File: config.mk
export PLATFORM = ihp-sg13g2
export DESIGN_NAME = dmem_bridge
export DESIGN_NICKNAME = d
export VERILOG_FILES = /design/src/rtl/bridge_pkg.sv /design/src/rtl/dmem_bridge_seg_scan.sv /design/src/rtl/dmem_bridge.sv
export SDC_FILE = /design/constraint.sdc
export NUM_CORES = 1
export LEC_CHECK = 0
export ABC_AREA = 1
export ABC_CLOCK_PERIOD_IN_PS = 1600
export BUFFER_PORTS_ARGS = -buffer_cell sg13g2_buf_2
export CORE_ASPECT_RATIO = 1.4
export CORE_MARGIN = 20
export CORE_UTILIZATION = 50
export DETAILED_ROUTE_END_ITERATION = 7
export GPL_ROUTABILITY_DRIVEN = 0
export PLACE_DENSITY = 0.91
export SETUP_SLACK_MARGIN = 0.05
export SLEW_MARGIN = 5
export SYNTH_ARGS = -nofsm -noshare
export SYNTH_HDL_FRONTEND = slang
export SYNTH_SLANG_ARGS = --single-unit
export TNS_END_PERCENT = 1
File: constraint.sdc
create_clock -name clk -period 1.6 [get_ports clk]
set_input_delay 0.16 -clock clk [delete_from_list [all_inputs] [get_ports clk]]
set_output_delay 0.16 -clock clk [all_outputs]
set_load 0.005 [all_outputs]
File: src/rtl/bridge_pkg.sv
// Shared constants for the CPU data-memory bridge: MMIO page, register offsets, 7-seg lookup.
package bridge_pkg;
    localparam logic [19:0] MMIO_PAGE = 20'hFFFFF;

    localparam logic [11:0] OFF_DISP  = 12'h000;
    localparam logic [11:0] OFF_TIMER = 12'h020;
    localparam logic [11:0] OFF_PRESC = 12'h024;
    localparam logic [11:0] OFF_LED   = 12'h060;
    localparam logic [11:0] OFF_SW    = 12'h070;

    // Index n gives the active-low {dp,g,f,e,d,c,b,a} pattern for hex digit n.
    localparam logic [15:0][7:0] SEG_LUT = {
        8'h8E, 8'h86, 8'hA1, 8'hC6, 8'h83, 8'h88, 8'h90, 8'h80,
        8'hF8, 8'h82, 8'h92, 8'h99, 8'hB0, 8'hA4, 8'hF9, 8'hC0
    };
endpackage

File: src/rtl/dmem_bridge_seg_scan.sv
// Eight-digit multiplexed 7-segment scanner; one digit slot lasts SCAN_DIV clocks.
module seg_scan
    import bridge_pkg::*;
#(
    parameter int SCAN_DIV = 25000
) (
    input  logic        clk,
    input  logic        rst_n,
    input  logic [31:0] i_disp,
    output logic [7:0]  o_dig_en,
    output logic [7:0]  o_seg
);
    localparam int CW = (SCAN_DIV > 2) ? $clog2(SCAN_DIV) : 1;

    logic [CW-1:0] r_cnt;
    logic [2:0]    r_dig;
    logic [3:0]    w_nib;

    always_ff @(posedge clk or negedge rst_n) begin
        if (!rst_n) begin
            r_cnt <= '0;
            r_dig <= '0;
        end else if (r_cnt == CW'(SCAN_DIV - 1)) begin
            r_cnt <= '0;
            r_dig <= r_dig + 3'd1;
        end else begin
            r_cnt <= r_cnt + CW'(1);
        end
    end

    assign w_nib    = i_disp[{r_dig, 2'b00} +: 4];
    assign o_dig_en = ~(8'b1 << r_dig);
    assign o_seg    = SEG_LUT[w_nib];
endmodule

File: src/rtl/dmem_bridge.sv
// CPU data bus splitter: DRAM for normal addresses, MMIO page 0xFFFFF000 for board peripherals.
// Define DMEM_BRIDGE_TIMER_EN to build the timer/prescale registers.
module dmem_bridge
    import bridge_pkg::*;
#(
    parameter int SCAN_DIV = 25000,
    parameter int DRAM_AW  = 14
) (
    input  logic               clk,
    input  logic               rst_n,
    input  logic [31:0]        addr,
    input  logic               we,
    input  logic [31:0]        wdata,
    output logic [31:0]        rdata,
    output logic [DRAM_AW-1:0] dram_addr,
    output logic               dram_we,
    output logic [31:0]        dram_wdata,
    input  logic [31:0]        dram_rdata,
    input  logic [23:0]        sw,
    output logic [23:0]        led,
    output logic [7:0]         dig_en,
    output logic [7:0]         seg
);
    logic        w_mmio, w_wr;
    logic [11:0] w_off;
    logic [31:0] r_disp;
    logic [23:0] r_led, r_sw_meta, r_sw_sync;
    logic [31:0] w_timer, w_presc;

    assign w_mmio     = (addr[31:12] == MMIO_PAGE);
    assign w_off      = addr[11:0];
    assign w_wr       = we & w_mmio;
    assign dram_addr  = addr[DRAM_AW+1:2];
    assign dram_we    = we & ~w_mmio;
    assign dram_wdata = wdata;
    assign led        = r_led;

    always_ff @(posedge clk or negedge rst_n) begin
        if (!rst_n) begin
            r_disp    <= '0;
            r_led     <= '0;
            r_sw_meta <= '0;
            r_sw_sync <= '0;
        end else begin
            r_sw_meta <= sw;
            r_sw_sync <= r_sw_meta;
            if (w_wr && w_off == OFF_DISP) r_disp <= wdata;
            if (w_wr && w_off == OFF_LED)  r_led  <= wdata[23:0];
        end
    end

`ifdef DMEM_BRIDGE_TIMER_EN
    logic [31:0] r_timer, r_presc, r_pc;
    logic        w_tick;

    assign w_tick = (r_pc == r_presc);

    // A timer or prescale write restarts the prescale period from zero.
    always_ff @(posedge clk or negedge rst_n) begin
        if (!rst_n) begin
            r_timer <= '0;
            r_presc <= '0;
            r_pc    <= '0;
        end else begin
            if (w_wr && w_off == OFF_TIMER) begin
                r_timer <= wdata;
                r_pc    <= '0;
            end else if (w_wr && w_off == OFF_PRESC) begin
                r_presc <= wdata;
                r_pc    <= '0;
                if (w_tick) r_timer <= r_timer + 32'd1;
            end else if (w_tick) begin
                r_timer <= r_timer + 32'd1;
                r_pc    <= '0;
            end else begin
                r_pc    <= r_pc + 32'd1;
            end
        end
    end

    assign w_timer = r_timer;
    assign w_presc = r_presc;
`else
    assign w_timer = '0;
    assign w_presc = '0;
`endif

    always_comb begin
        rdata = dram_rdata;
        if (w_mmio) begin
            case (w_off)
                OFF_DISP:  rdata = r_disp;
                OFF_TIMER: rdata = w_timer;
                OFF_PRESC: rdata = w_presc;
                OFF_LED:   rdata = {8'h00, r_led};
                OFF_SW:    rdata = {8'h00, r_sw_sync};
                default:   rdata = '0;
            endcase
        end
    end

    seg_scan #(.SCAN_DIV(SCAN_DIV)) u_scan (
        .clk      (clk),
        .rst_n    (rst_n),
        .i_disp   (r_disp),
        .o_dig_en (dig_en),
        .o_seg    (seg)
    );
endmodule

==> results by group, run 1 <==
Pwr
  • Pwr Total: between 8 and 9 mW
  • Int Pwr: roughly 7.3 mW
  • Leakage: between 400 and 500 nW
  • VDD IR max: roughly 12,000 uV
  • Comb power frac: 0.041
  • PwrDens: between 500 and 600 nW/um2
  • Clock power frac: 0.479
  • Sequential share of power: 0.479
  • Sw frac: 0.1556
  • Sw Pwr: 1.347 mW

Synth
  • Mapped cell area: between 10,000 and 15,000 um2
  • Register bit count reported by yosys: roughly 120
  • Distinct cell type count after synthesis: 27
  • Ranking of synthesized cells by area: dfrbpq_1, nand2_1, o21ai_1
  • Dominant cell type by area after synthesis: dfrbpq_1
  • Syn avg cell area: 16.37 um2
  • Syn Inst Count: a little over 600
  • Syn nets: 746
  • Sequential area share after synthesis: 0.5860
  • Post-synth top flop: dfrbpq_1
  • Synth top area share: 0.5860
  • YS warnings: 1

Global routing
  • Total Routing Usage GR: 0.1178
  • Vias in the first global route: around 5,600
  • Grt ovf: 0
  • Pin count of the biggest net entering global routing: 17
  • Antenna violations before repair: 0
  • Metal4 Resource Use GR: 0.005852
  • Wire length of the first global-routing pass: around 44,000 um
  • Most used routing layer: Metal2
  • Metal2 Use GR: 0.3310
  • GRT Metal3 Usage: 0.1552

Layout
  • Finished Layout Cells: just under 1,000
  • Number of fill cells in the layout: approximately 740
  • Highest-count cells in the layout ignoring fill and taps: buf_2, dfrbpq_1, nand2_1, buf_1, inv_1
  • Area of the multi-input gates: about 3400 um2
  • Number of nets in the layout: 1,105
  • # diodes: 0
  • Sequential standard cell area: roughly 6000 um2
  • Synthesis-to-layout area growth: 47.60%
  • Share of cells above drive strength 1: 0.3550
  • Commonest non-fill, non-tap cell in the layout: buf_2

Floorplanning
  • Placeable core area: roughly 20,000 um2
  • IO Count: about 240
  • Die area: approximately 34,000 um2
  • Tapcell Cnt: 0
  • Starting Density: 0.5091
  • Cell Rows: between 40 and 50
  • Die Height: around 210 um
  • Die width: 160.7 um

STA
  • Normalized max-slew margin: 0.8959
  • Final setup vio count: 7
  • Crit share post-route: 1.139
  • F_max: ~0.55 GHz
  • RSZ-0062 raised after global routing: true
  • Min Tclk post-route: about 1.8 ns
  • Slew @ Worst Pin: 0.2610 ns
  • Clk_skew: approximately 0.0067 ns
  • Slew Limit Fails: 0
  • Pins over their fanout limit: 1
  • Setup ws final: -0.2219 ns
  • Final Hold Fails: 0

Worst setup path
  • Setup CP Type: flop to primary output
  • Critical Path AT: about 1.7 ns
  • Worst setup SP type: flop
  • Req. time, crit path: roughly 1.4 ns
  • Worst-path fanout max: 5
  • Worst setup EP type: primary output

Run
  • Max Cap Viol: 0

Clocking
  • Clock sink count: 122
  • CTS Root Cell: buf_8
  • H-tree depth: 5
  • Clock slew at reported path FFs: ~0.03 ns
  • Worst skew pair latency: about 0.37 ns
  • CTS tree: built
  • Num CTS Buffers: ~50
  • Clock Tree Buf Depth: 3

Routing
  • Drt pass-1 iters: 5
  • Routed vias: slightly below 6,000
  • DRT Wirelength: slightly above 30,000 um
  • Per-cell routed wire length: 30.67 um
  • Detail Route Antenna Nets: 0
  • Avg Vias per Cell: between 6 and 7
  • Initial DRC count: 500
  • DRC: 0

Outcome
  • Violated checks: fanout limit, setup timing
  • Outcome: complete, but fails checks

Placement
  • Post-Place Cells: 863
  • DP Wirelength: ~21,000 um
  • PortBufs: 240

Worst hold path
  • HP Class: input port to flop
==> stage by stage <==
step / hold WS [ns] / worst slack, ns / TNS, ns / cell area [um2] / util
final: 0.01078 / -0.2219 / -1.312 / 15060 / 0.7514
after global routing: 0.002576 / -0.2831 / -1.874 / 15060 / 0.7514
after CTS: 0.0003706 / -0.05080 / -0.1955 / 14860 / 0.7418
after detailed placement: 0.1842 / 0.1308 / 0 / 12490 / 0.6231
after global placement: 0.1838 / 0.1645 / 0 / 12490 / 0.6231
after floorplan: 0.1836 / 0.2485 / 0 / 10200 / -
==> critical path, cell delays in order (launching register included) <==
cell      delay [ns]
dfrbpq_2        0.21
inv_2           0.04
nor2_2          0.09
buf_8           0.10
buf_2           0.07
nand2_2         0.05
nand3_1         0.05
buf_4           0.10
nand2_2         0.10
nor2_2          0.13
nand2_2         0.09
a21o_1          0.12
o21ai_1         0.05
buf_2           0.10
==> final cells by class <==
type / count / share of cell area
repair buffers: 383 / 0.2502
tie cells: 1 / 0.0004820
clock buffers: 49 / 0.09990
flip-flops and latches: 122 / 0.3973
clock inverters: 6 / 0.002169
inverters: 72 / 0.02711
multi-input cells: 353 / 0.2228
==> synthesized netlist by cell type, types with 2 or more instances <==
library cell  count
o21ai_1          64
nor2_1           18
or2_1             2
nand2_1         109
nor2b_1           6
a22oi_1          53
nand4_1          11
nand2_2           2
xor2_1            2
inv_1            72
nand3_1          15
and2_1            2
a21oi_1          29
nor4_1            2
dfrbpq_1        122
mux2_1            8
nor3_2            3
buf_1            74
a221oi_1          7
xnor2_1           5
nor3_1            8
nand2b_1          4
==> power by group through the flow <==
stage	Clock (mW)	Combinational (mW)	Sequential, mW
CTS	4.14	0.349	4.15
detailed placement	0	0.293	4.18
global placement	0	0.287	4.17
finish	4.15	0.359	4.15
floorplan	0	0.0691	4.18
global route	4.33	0.387	4.15
==> state kept, by name, indices dropped and copies added, names as in the netlist <==
signal / count
u_scan.r_dig: 3
r_sw_meta: 24
u_scan.r_cnt: 15
led: 24
r_disp: 32
r_sw_sync: 24
==> timing repair <==
action / CTS / global route
setup buffers: 19 / 10
hold endpoints to repair: 39 / 4
pin swaps: 14 / 9
resized for setup: 33 / 11
endpoints found under the setup margin: 7 / 24
hold buffers: 35 / 4
==> layer usage <==
metal,wire length [um],up-vias,part of all wire
Metal2,16500,2728,0.55
Metal1,-,2883,-
Metal5,1,-,0.000033
Metal4,2405,2,0.080
Metal3,11340,341,0.37
==> logic make-up after synthesis <==
family	count (synthesis)	share of synthesized area
simple gates	184	0.1468
compound gates	154	0.1503
buf+inv	147	0.09198
flops	122	0.5860
mux	8	0.01423
xor+xnor	7	0.009963
other cells	1	0.0007116
==> worst paths after layout <==
path	start	end	slack [ns]	cells after the start
setup / recovery	u_scan.r_dig[1]	seg[6]	-0.22	13
setup reg to reg	u_scan.r_cnt[0]	u_scan.r_cnt[14]	0.07	9
min in group asynchronous	rst_n	led[21]	0.06	1
max in group asynchronous	rst_n	r_sw_meta[10]	1.02	4
hold reg to reg	r_sw_meta[2]	r_sw_sync[2]	0.19	0
hold / removal	wdata[22]	led[22]	0.01	3
Note: power is estimated with default switching activity, not from simulation.
==> run 2, diff against run 1 <==
- CORE_UTILIZATION: 50 -> 45
- PLACE_DENSITY: 0.91 -> 0.84
- SLEW_MARGIN: 5 -> default
==> run 2 against run 1 <==
  * The run still ends with fanout limit, setup timing unresolved
  * Sequential power barely moved
  * Critical path depth is 2 lower
  * Total power is 0.20% higher
  * Critical path type unchanged
  * Largest power group is now the clock network
  * Global-route usage down 1.5 points
  * Clock skew barely moved
==> results by group, run 2 (same netlist as run 1, synthesis figures left out) <==
Pwr
  • PwrDens: 576.6 nW/um2 (+0.28%)
  • Leakage: 588.5 nW (+25%)
  • Pwr Total: 8.673 mW (+0.20%)
  • VDD IR max: 57,180 uV (+370%)

STA
  • Normalized max-slew margin: 0.8992 (+0.003295)
  • Final Hold Fails: 0 (unchanged)
  • Slew @ Worst Pin: 0.2527 ns (-0.008263 ns)
  • Pins over their fanout limit: 1 (unchanged)
  • Setup ws final: -0.04598 ns (+0.1759 ns)
  • RSZ-0062 raised after global routing: true
  • Min Tclk post-route: 1.646 ns (-0.1759 ns)
  • F_max: 0.6075 GHz (+11%)
  • Clk_skew: 0.006655 ns (-0.00003783 ns)
  • Slew Limit Fails: 0 (unchanged)
  • Final setup vio count: 6 (-1)
  • Crit share post-route: 1.029 (-0.1099)
  • Setup total negative slack: -0.2064 ns (+1.106 ns)

Floorplanning
  • Die width: 167.2 um (+4.1%)
  • Starting Density: 0.4629 (-0.04611)
  • IO Count: 242 (unchanged)
  • Placeable core area: 22,030 um2 (+10%)
  • Die Height: 218.1 um (+4.4%)
  • Tapcell Cnt: 0 (unchanged)
  • Cell Rows: 46 (+4.5%)
  • Die area: 36,480 um2 (+8.6%)

Outcome
  • Violated checks: fanout limit, setup timing
  • Outcome: complete, but fails checks

Placement
  • Setup slack after placement: 0.09648 ns (-0.03437 ns)
  • DP Wirelength: 21,560 um (+0.93%)
  • PortBufs: 240 (unchanged)

Worst setup path
  • CP Capture Point: seg[3]
  • CP dominant cell by count: nand2_2
  • Family with the most delay on the worst path: simple AND/OR/NAND/NOR gates
  • Max stage delay on crit path: 0.21 ns (about the same)
  • Register-to-register setup slack: 0.19 ns (+0.12 ns)
  • Crit. Startpoint: u_scan.r_dig[0]
  • Worst-path fanout max: 6 (+1)
  • Worst setup EP type: primary output
  • R2R Path Start: u_scan.r_cnt[0]
  • Cell Chain, Critical Path: nand2_2 -> inv_4 -> buf_8 -> a22oi_1 -> nand3_1 -> nand2_2 -> nand2_2 -> nand2_2 -> nand3_1 -> nand3_1 -> buf_2
  • Worst setup SP type: flop
  • Critical Path AT: 1.49 ns (-0.17 ns)
  • Reg2reg end: u_scan.r_cnt[14]
  • Critical path depth in cells: 11 (-2)
  • Reg2reg path depth: 9 (unchanged)
  • Slowest stage cell on the critical path: dfrbpq_2
  • Req. time, crit path: 1.44 ns (about the same)
  • Setup CP Type: flop to primary output
  • CP bufs+invs: 3 (-2)

Layout
  • # diodes: 0 (unchanged)
  • Commonest non-fill, non-tap cell in the layout: buf_2
  • Synthesis-to-layout area growth: 47.47% (about the same)
  • Number of nets in the layout: 1,101 (-0.36%)
  • Number of fill cells in the layout: 939 (+26%)
  • Reg with most FFs: r_disp
  • Share of cells above drive strength 1: 0.3483 (-0.006701)
  • Highest-count cells in the layout ignoring fill and taps: buf_2, dfrbpq_1, nand2_1, inv_1, buf_1
  • Max FFs per register: 32 (unchanged)
  • Final Util: 0.6827 (-0.06863)

Routing
  • DRT Wirelength: 29,020 um (-4.0%)
  • DRC: 0 (unchanged)
  • Per-cell routed wire length: 29.55 um (-3.7%)
  • Drt pass-1 iters: 5 (unchanged)
  • Detail Route Antenna Nets: 0 (unchanged)
  • Avg Vias per Cell: 5.789 (-4.1%)
  • Initial DRC count: 398 (-20%)
  • Routed vias: 5,685 (-4.5%)

Clocking
  • CTS tree: built
  • Clock sink count: 122 (unchanged)
  • Num CTS Buffers: 49 (unchanged)
  • Clock Tree Buf Depth: 3 (unchanged)
  • CTS Root Cell: buf_8
  • Clock slew at reported path FFs: 0.02 ns (about the same)
  • Worst skew pair latency: 0.37 ns (about the same)
  • H-tree depth: 5 (unchanged)

Global routing
  • Total Routing Usage GR: 0.1027 (-0.01511)
  • Vias in the first global route: 5,450 (-3.1%)
  • Wire length of the first global-routing pass: 41,560 um (-5.2%)
  • Metal2 Use GR: 0.2762 (-0.05484)
  • Pin count of the biggest net entering global routing: 17 (unchanged)
  • Grt ovf: 0 (unchanged)
  • GRT Metal3 Usage: 0.1449 (-0.01039)
  • Metal4 Resource Use GR: 0.005887 (+0.00003484)
  • Most used routing layer: Metal2
  • Antenna violations before repair: 0 (unchanged)

Worst hold path
  • HP Class: input port to flop

Run
  • Max Cap Viol: 0 (unchanged)
==> run 2: changes by cell type in the layout (fill, tap and decap cells not counted) <==
cell / delta
a21oi_2: +1
buf_8: -1
nand2_2: -2
dfrbpq_2: -1
dlygate4sd3_1: +5
buf_2: -2
nand2_1: +2
inv_2: -3
a21oi_1: -1
dfrbpq_1: +1
buf_1: -6
inv_1: +3
==> run 2: repair_timing <==
action | in CTS | in global routing
gates resized for setup | 30 | 9
pin swaps | 14 | 10
setup buffers | 11 | 6
hold buffers | 39 | 5
hold endpoints to repair | 44 | 5
endpoints found under the setup margin | 7 | 23
==> run 2: tightest hold or removal path, delay by kind of cell <==
family	cells	cell delay [ns]
compound gates	1	0.06
buf+inv	2	0.11
==> run 2: area by class of cell <==
cell class / instances / area (um2) / area share
Sequential cell: 122 / 5980 / 0.3975
Timing Repair Buffer: 379 / 3763 / 0.2502
Multi-Input combinational cell: 353 / 3353 / 0.2229
Clock buffer: 49 / 1504 / 0.09999
Inverter: 72 / 402.8 / 0.02678
Clock inverter: 6 / 32.66 / 0.002171
Tie cell: 1 / 7.258 / 0.0004825
==> run 2: worst min path at each step <==
| stage | to | cells past startpoint | slack [ns] | from |
|---|---|---|---|---|
| 2_1_floorplan | r_sw_sync[0] | 0 | 0.18 | r_sw_meta[0] |
| 3_3_place_gp | r_sw_sync[14] | 0 | 0.18 | r_sw_meta[14] |
| 3_5_place_dp | r_sw_sync[0] | 0 | 0.18 | r_sw_meta[0] |
| 4_1_cts | led[7] | 3 | 0.0001 | wdata[7] |
| 5_1_grt | r_disp[0] | 3 | 0.006 | wdata[0] |
| 6_report | led[9] | 3 | 0.004 | wdata[9] |
==> run 2: where the power goes <==
group / switching (mW) / internal, mW / total [mW]
Combinational: 0.159 / 0.207 / 0.366
Clock: 1.19 / 2.97 / 4.16
Sequential: 0.00818 / 4.14 / 4.15
Total: 1.36 / 7.31 / 8.67
==> run 2: metrics by stage <==
| step | area (um2) | hold WS, ns | instances |
|---|---|---|---|
| finish | 15040 | 0.004192 | 982 |
| global route | 15040 | 0.005563 | 982 |
| CTS | 14860 | 0.0001372 | 971 |
| detailed placement | 12470 | 0.1842 | 866 |
| global placement | 12470 | 0.1838 | 866 |
| floorplan | 10200 | 0.1836 | 623 |
==> run 2: routing by layer <==
layer,part of all wire,wire [um],up-vias
Metal5,0.00028,8,-
Metal4,0.057,1666,2
Metal2,0.54,15590,2564
Metal3,0.41,11750,244
Metal1,-,-,2875
==> run 3, diff against run 2 <==
- BUFFER_PORTS_ARGS: -buffer_cell sg13g2_buf_2 -> default
- DONT_BUFFER_PORTS: default -> 1
- PLACE_DENSITY: 0.84 -> 0.71
==> run 3 against run 2 <==
  * The flow finishes with violations (hold timing, fanout limit, setup timing)
  * Core utilization down 8.8 points
  * First-iteration DRC count down 8.8%
  * Sequential share of layout area up 5.8 points
  * Register-to-register slack worse by 0.22 ns
  * Via count down 14%
  * Hold slack worse by 0.077 ns
  * Sequential power about the same
  * Clock power down 1%
  * Largest cell class unchanged
==> results by group, run 3 (same netlist as run 1, synthesis figures left out) <==
Pwr
  • Pwr Total: 8.435 mW (-2.8%)
  • Sw Pwr: 1.227 mW (-9.7%)
  • PwrDens: 643.2 nW/um2 (+12%)
  • Sequential share of power: 0.492 (+0.014)
  • Leakage: 670.6 nW (+14%)
  • Sw frac: 0.1454 (-0.01118)
  • Comb power frac: 0.020 (-0.022)
  • VDD IR max: 9341 uV (-84%)
  • Int Pwr: 7.207 mW (-1.5%)
  • Clock power frac: 0.488 (+0.008)

STA
  • WHS: -0.07285 ns (-0.07704 ns)
  • Pins over their fanout limit: 4 (+3)
  • Final Hold Fails: 61 (+61)
  • Crit share post-route: 1.081 (+0.05251)
  • Setup total negative slack: -0.6149 ns (-0.4085 ns)
  • F_max: 0.5780 GHz (-4.9%)
  • Slew @ Worst Pin: 0.6217 ns (+0.3690 ns)
  • Normalized max-slew margin: 0.7521 (-0.1472)
  • Final setup vio count: 8 (+2)
  • RSZ-0062 raised after global routing: true
  • Min Tclk post-route: 1.730 ns (+0.08402 ns)
  • Clk_skew: 0.004423 ns (-0.002233 ns)
  • Setup ws final: -0.1300 ns (-0.08402 ns)
  • Slew Limit Fails: 0 (unchanged)

Worst setup path
  • Worst-path fanout max: 5 (-1)
  • Worst setup SP type: flop
  • Max stage delay on crit path: 0.22 ns (about the same)
  • Setup CP Type: flop to primary output
  • Req. time, crit path: 1.44 ns (about the same)
  • Slowest stage cell on the critical path: dfrbpq_2
  • Critical Path AT: 1.57 ns (+0.08 ns)
  • Worst setup EP type: primary output
  • Cell Chain, Critical Path: inv_1 -> nor2_2 -> a22oi_1 -> nand3_1 -> buf_4 -> nand2_2 -> buf_4 -> nor2_2 -> nand2_2 -> a21o_1 -> o21ai_1
  • Reg2reg path depth: 21 (+12)

Clocking
  • Clock Tree Buf Depth: 3 (unchanged)
  • Clock sink count: 122 (unchanged)
  • CTS tree: built
  • H-tree depth: 5 (unchanged)
  • Worst skew pair latency: 0.36 ns (about the same)
  • Clock slew at reported path FFs: 0.02 ns (about the same)
  • Num CTS Buffers: 49 (unchanged)
  • CTS Root Cell: buf_8

Layout
  • Number of fill cells in the layout: 1,094 (+17%)
  • Area of the multi-input gates: 3355 um2 (about the same)
  • Sequential standard cell area: 5980 um2 (unchanged)
  • Commonest non-fill, non-tap cell in the layout: dfrbpq_1
  • Finished Layout Cells: 760 (-23%)
  • Synthesis-to-layout area growth: 28.57%
  • # diodes: 0 (unchanged)
  • Share of cells above drive strength 1: 0.1395 (-0.2088)
  • Max FFs per register: 32 (unchanged)
  • Number of nets in the layout: 879 (-20%)
  • Reg with most FFs: r_disp
  • Design Area, Final: 13,110 um2 (-13%)
  • Highest-count cells in the layout ignoring fill and taps: dfrbpq_1, nand2_1, buf_1, inv_1, o21ai_1
  • Final Util: 0.5952 (-0.08753)

Global routing
  • Pin count of the biggest net entering global routing: 111 (+94)
  • Wire length of the first global-routing pass: 35,870 um (-14%)
  • Grt ovf: 0 (unchanged)
  • Vias in the first global route: 4,795 (-12%)
  • Antenna violations before repair: 0 (unchanged)
  • Total Routing Usage GR: 0.08790 (-0.01475)

Outcome
  • Outcome: complete, but fails checks
  • Violated checks: hold timing, fanout limit, setup timing

Placement
  • PortBufs: 0 (-100%)
  • Setup slack after placement: 0.09244 ns (-0.004038 ns)
  • Post-Place Cells: 599 (-31%)
  • Placed inst area: 10,070 um2 (-19%)
  • DP Wirelength: 17,780 um (-18%)

Floorplanning
  • Starting Density: 0.4629 (unchanged)
  • Die Height: 218.1 um (unchanged)
  • Cell Rows: 46 (unchanged)
  • Tapcell Cnt: 0 (unchanged)
  • Placeable core area: 22,030 um2 (unchanged)
  • IO Count: 242 (unchanged)
  • Die width: 167.2 um (unchanged)
  • Die area: 36,480 um2 (unchanged)

Routing
  • DRC: 0 (unchanged)
  • Drt pass-1 iters: 5 (unchanged)
  • Initial DRC count: 363 (-8.8%)
  • Detail Route Antenna Nets: 0 (unchanged)
  • Avg Vias per Cell: 6.441 (+11%)
  • Routed vias: 4,895 (-14%)
  • Per-cell routed wire length: 32.60 um (+10%)
  • DRT Wirelength: 24,780 um (-15%)

Run
  • Max Cap Viol: 0 (unchanged)

Worst hold path
  • HP Class: input port to asynchronous set/reset pin
==> run 3: power by group through the flow <==
stage                     logic [mW]  registers, mW  clock network (mW)
after floorplan               0.0691           4.18                   0
after global placement        0.0570           4.18                   0
after detailed placement      0.0586           4.18                   0
after CTS                      0.149           4.15                4.14
after global routing           0.187           4.15                4.30
final                          0.172           4.15                4.11
==> run 3: area by class of cell <==
cell class / instances / area share
Clock inverter: 6 / 0.002490
Tie cell: 1 / 0.0005534
Clock buffer: 49 / 0.1147
Multi-Input combinational cell: 353 / 0.2558
Sequential cell: 122 / 0.4560
Inverter: 72 / 0.03099
Timing Repair Buffer: 157 / 0.1395
==> run 3: per-layer routing <==
layer   vias to the layer above  GRT usage  wire [um]
Metal5                        -          0          0
Metal4                        0   0.004783        912
Metal3                      163     0.1362      10900
Metal2                     2310     0.2210      12960
Metal1                     2422          -          -
==> run 3: timing repair <==
action / in CTS / in global routing
gates resized for setup: 30 / 11
hold buffers: 57 / 4
setup buffers: 27 / 19
pin swaps: 5 / 15
endpoints found under the hold margin: 93 / 22
setup endpoints to repair: 7 / 15
==> run 3: worst paths after layout <==
kind,end,slack (ns),startpoint
min,r_disp[15],-0.07,rst_n
max reg2reg,u_scan.r_dig[1],-0.03,u_scan.r_dig[1]
max in group asynchronous,led[9],0.71,rst_n
max,seg[6],-0.13,u_scan.r_dig[0]
min in group clk,r_disp[23],0.08,we
min reg2reg,r_sw_sync[10],0.19,r_sw_meta[10]
==> run 3: critical path: cells and delay by family (launching register included) <==
kind	cells	cell delay, ns
AOI/OAI and AO/OA	3	0.29
and+or+nand+nor	5	0.43
DFF	1	0.22
buffers and inverters	3	0.27
